==> src/rtl/regfile_sp.sv <==
// Register file with combinational reads, negedge updates and a bounded stack pointer.
// The stack pointer lives in the file at SP_IDX and also drives SP_out directly.
module regfile_sp #(
  parameter int                DATA_W   = 8,
  parameter int                ADDR_W   = 2,
  parameter int                SP_IDX   = (1 << ADDR_W) - 1,
  parameter logic [DATA_W-1:0] SP_RESET = '1,
  parameter logic [DATA_W-1:0] SP_MIN   = '0,
  parameter logic [DATA_W-1:0] SP_MAX   = '1,
  parameter bit                BYPASS   = 1'b0
) (
  input  logic              clk,
  input  logic              rst,
  input  logic              WE,
  input  logic [ADDR_W-1:0] RW_addr,
  input  logic [DATA_W-1:0] WD,
  input  logic              IncSP,
  input  logic              DecSP,
  input  logic              clr_flags,
  input  logic [ADDR_W-1:0] RA_addr,
  input  logic [ADDR_W-1:0] RB_addr,
  output logic [DATA_W-1:0] RD_A,
  output logic [DATA_W-1:0] RD_B,
  output logic [DATA_W-1:0] SP_out,
  output logic              stack_ovf,
  output logic              stack_unf
);
  localparam int                NREGS = 1 << ADDR_W;
  localparam logic [ADDR_W-1:0] SP_A  = ADDR_W'(SP_IDX);

  logic [NREGS-1:0][DATA_W-1:0] r_file;
  logic                         r_ovf, r_unf;
  logic                         w_sp_wr;
  logic [DATA_W-1:0]            w_sp, w_sp_nxt;
  logic                         w_ovf_set, w_unf_set;

  assign w_sp    = r_file[SP_IDX];
  assign w_sp_wr = WE && (RW_addr == SP_A);

  // Direct SP write takes priority; adjust only runs otherwise and never wraps.
  always_comb begin
    w_sp_nxt  = w_sp;
    w_ovf_set = 1'b0;
    w_unf_set = 1'b0;
    if (w_sp_wr) begin
      w_sp_nxt = WD;
    end else if (DecSP && !IncSP) begin
      if (w_sp > SP_MIN) w_sp_nxt  = w_sp - 1'b1;
      else               w_ovf_set = 1'b1;
    end else if (IncSP && !DecSP) begin
      if (w_sp < SP_MAX) w_sp_nxt  = w_sp + 1'b1;
      else               w_unf_set = 1'b1;
    end
  end

  always_ff @(negedge clk or posedge rst) begin
    if (rst) begin
      for (int i = 0; i < NREGS; i++) r_file[i] <= '0;
      r_file[SP_IDX] <= SP_RESET;
      r_ovf          <= 1'b0;
      r_unf          <= 1'b0;
    end else begin
      if (WE && !w_sp_wr) r_file[RW_addr] <= WD;
      r_file[SP_IDX] <= w_sp_nxt;
      // A set on the same edge as a clear wins.
      r_ovf <= w_ovf_set | (r_ovf & ~clr_flags);
      r_unf <= w_unf_set | (r_unf & ~clr_flags);
    end
  end

  assign RD_A      = (BYPASS && WE && (RW_addr == RA_addr)) ? WD : r_file[RA_addr];
  assign RD_B      = (BYPASS && WE && (RW_addr == RB_addr)) ? WD : r_file[RB_addr];
  assign SP_out    = w_sp;
  assign stack_ovf = r_ovf;
  assign stack_unf = r_unf;
endmodule

==> config.mk <==
export PLATFORM = ihp-sg13g2
export DESIGN_NAME = regfile_sp
export DESIGN_NICKNAME = d
export VERILOG_FILES = /design/src/rtl/regfile_sp.sv
export SDC_FILE = /design/constraint.sdc
export NUM_CORES = 1
export LEC_CHECK = 0
export BUFFER_PORTS_ARGS = -buffer_cell sg13g2_buf_4
export CELL_PAD_IN_SITES_DETAIL_PLACEMENT = 0
export CELL_PAD_IN_SITES_GLOBAL_PLACEMENT = 1
export CORE_MARGIN = 24
export CORE_UTILIZATION = 49
export DETAILED_ROUTE_END_ITERATION = 8
export PLACE_DENSITY_LB_ADDON = 0.1
export SLEW_MARGIN = 40
export SYNTH_ARGS = -nofsm -noshare
export SYNTH_HDL_FRONTEND = slang
export SYNTH_SLANG_ARGS = --single-unit
==> constraint.sdc <==
create_clock -name clk -period 1.8 [get_ports clk]
set_input_delay 0.09 -clock clk [delete_from_list [all_inputs] [get_ports clk]]
set_output_delay 0.09 -clock clk [all_outputs]
set_load 0.03 [all_outputs]
==> run summary <==
The critical path goes through inv_4 > mux4_1 > buf_8. The tools report the cell at the root of the clock tree as buf_4. The flip-flop and latch count after synthesis came out at 34. Counting distinct cell types in the post-synthesis netlist gives 24.

Global routing used 6.83% of the available tracks across all layers. Synthesis handed over a netlist of 178 instances. The switching power share of the total is 31.2%, and the number of standard cells in the layout, taps in and fillers out is 300. For this design, the sink count on the clock tree is 34.

The post-detailed-route via-to-cell ratio was 6.00; the switching component of the power was 892 µW. Pin placement for this block handled 46 I/O pins. Cells with a size suffix above 1 make up 27.7% of the layout. The worst setup path is of the flop to output port kind. In this run the worst hold path is classified as flop to flop.

In this run the worst path has a maximum fanout of 5. The sum of routed wire length over all layers came out at 8880 µm. After detailed routing, the average wire length per cell comes to 29.6 µm. On the final layout, the worst clock skew is 7.19 ps.

Max-cap violations in this run came to 0. The run gives 0 as the count of antenna-violating nets left after detailed routing. For the peak ir drop on the vdd network, the log shows 4730 µV. The final count of hold timing violations was 0; the leakage power total was 172 nW. The total overflow left after global routing is 0.

In this run the cell area of the synthesized design comes to 0.00370 mm². The element type at the critical path end is an output port. In this run the horizontal extent of the chip is 135 µm. The count of final max-slew check failures is 0, and the die footprint is 0.0182 mm². The commonest non-fill, non-tap cell in the layout is buf_4.

Setup repair after global routing could not meet its margin everywhere. The number of hold buffers added after CTS was 0. The internal power was 1.97 mW.

The repair_antennas step left the layout with diodes totalling 0. The clock reaches the later pin of the worst-skew pair after 220 ps. Per report_power, the clock group accounts for 19.9% of the total.

For the worst setup path, the data required time is 1710 ps. Clock-pin slew was measured on the worst setup and hold paths at 30 ps. The slowest stage cell on the critical path is mux4_1. In this run the deepest clock path goes through 2 buffers. The number of max-fanout violations in the final report is 0, and the pin count of the biggest net entering global routing is 9.

Sequential cells were found to cover 45.0% of the synthesized design area. The area share of the leading cell type in the synthesized netlist is 45.0%, and the critical path arrival is 1680 ps. Once the floorplan was initialized, standard cells occupied 51.2% of the core. For this design the ratio of total power to cell area is 564 mW/mm².

The number of antenna violations at the first check in global routing is 0. The tools report the post-route DRC violation count as 0. The die is 135 µm tall. Leaving out fill and tap cells, the most frequent cells in the layout are buf_4 (53), inv_1 (44), buf_1 (34).

The run gives 9 as the CTS buffer count. The flow ran to the end, and the final reports show no timing, DRC or antenna violations. The tools report the number of warnings issued by yosys as 1.

Setup violations remaining at the end of the flow were counted as 0. The via count of the first global-routing pass was 1926; the well-tap cell count was 0. Once layout is complete, the utilization of the core stands at 70.1%. Launching element type of the critical path: a flop. The most used flip-flop cell after synthesis is dfrbpq_1. For this run, the post-layout net count is 316.

Each instance of the synthesized netlist takes up on average 20.8 µm². The floorplan step defined a core boundary enclosing 0.00722 mm². Headroom to the max-slew limit came out at 77.9%. Input and output buffers added on the ports amount to 45. Summed over all instances, the cell type with the most area after synthesis is dfrbpq_1. Routability-driven placement finished with a final weighted congestion of 0.520. TritonCTS built the clock tree. The area added between synthesis and finish is 36.9%, and the net count after synthesis is 198. The sequential share of power was 46.4%. The final-layout setup total negative slack was 0 ps; the first-pass iteration count of the detailed router was 4. The H-tree generated during clock tree synthesis spans 3 levels. The first global-routing pass estimated 13300 µm of wire. Post-layout total power: 2.86 mW. In this design, the stage delay of the slowest critical-path cell is 220 ps. The logs give 22 for the total number of placement rows and 344 for the total of fill cells in the finished design. After the first detailed-routing iteration, the DRC count stood at 153. The HPWL after detailed placement was 6430 µm; the hold slack was 303 ps. The final route contains 1799 vias. For the pin with the worst max-slew slack, the measured transition is 554 ps. After synthesis, the cell types taking the most area are dfrbpq_1 (45%), mux4_1 (16%), mux2_1 (12%). The share of total power in combinational logic was 33.8%. The run gives 239 as the cell total after placement.
kinds of logic after synthesis:
family                    share of synthesized area, %
AOI/OAI and AO/OA                                 5.98
muxes                                             28.2
xor gates and xnor gates                          2.35
DFF                                               45.0
buffers and inverters                             5.49
and+or+nand+nor                                   12.9
Yosys cell counts, types with 4 or more instances:
library cell,n
dfrbpq_1,34
buf_1,15
a221oi_1,5
a21oi_1,6
nand2_1,6
mux2_1,24
nand2b_1,5
inv_1,13
and2_1,5
o21ai_1,4
mux4_1,16
nand3_1,9
nor2_1,4
nand4_1,6
xnor2_1,6
nor2b_1,4
critical path, delay by kind of cell (launching register included):
kind                   cells  cell delay [ps]
muxes                      1              220
DFF                        1              190
buffers and inverters      2              140
power groups by stage:
stage / Sequential (mW) / Combinational (mW) / Clock [mW]
floorplan: 1.31 / 0.542 / 0.0828
global placement: 1.30 / 0.857 / 0.0828
detailed placement: 1.31 / 0.873 / 0.0828
CTS: 1.31 / 0.894 / 0.563
global route: 1.34 / 1.04 / 0.646
finish: 1.33 / 0.966 / 0.568
layer usage:
| metal | global-route usage, % | up-vias | part of all wire, % | routed length [µm] |
|---|---|---|---|---|
| Metal1 | - | 941 | - | - |
| Metal2 | 17.9 | 812 | 55 | 4850 |
| Metal3 | 10.3 | 46 | 42 | 3730 |
| Metal4 | 0 | 0 | 3.4 | 298 |
| Metal5 | 0 | - | 0 | 0 |
through the flow:
step                      instance area (µm²)  setup WS [ps]
after CTS                                4910           3.26
final                                    5070           32.8
after floorplan                          3710           12.5
after detailed placement                 4540           -230
after global routing                     5070          -39.6
after global placement                   4540           -135
final timing paths:
check / to / cells past startpoint / slack [ps] / startpoint
worst max-delay path: RD_A[6] / 3 / 30 / SP_out[6]
worst min-delay path: stack_unf / 2 / 300 / stack_unf
worst max register to register: SP_out[7] / 8 / 440 / SP_out[2]
worst min register to register: stack_unf / 2 / 300 / stack_unf
max in group asynchronous: r_file[16] / 3 / 470 / rst
min in group asynchronous: r_file[3] / 2 / 1140 / rst
what timing repair did:
action                     4_1_cts  5_1_grt
resized for setup                8       17
pin swaps                        0        1
setup buffers                    1       12
setup endpoints to repair        9       19
sequential cells by signal, indices dropped and copies added, names as in the netlist:
name / count
SP_out: 8
r_file: 24
stack_ovf: 1
stack_unf: 1
cell type report:
class	count	area, µm²	area share [%]
flip-flops and latches	34	1680	33.1
multi-input cells	115	1850	36.5
clock inverters	40	218	4.30
inverters	12	98.0	1.93
clock buffers	9	131	2.58
repair buffers	90	1100	21.6
(Power assumes the default switching activity.)
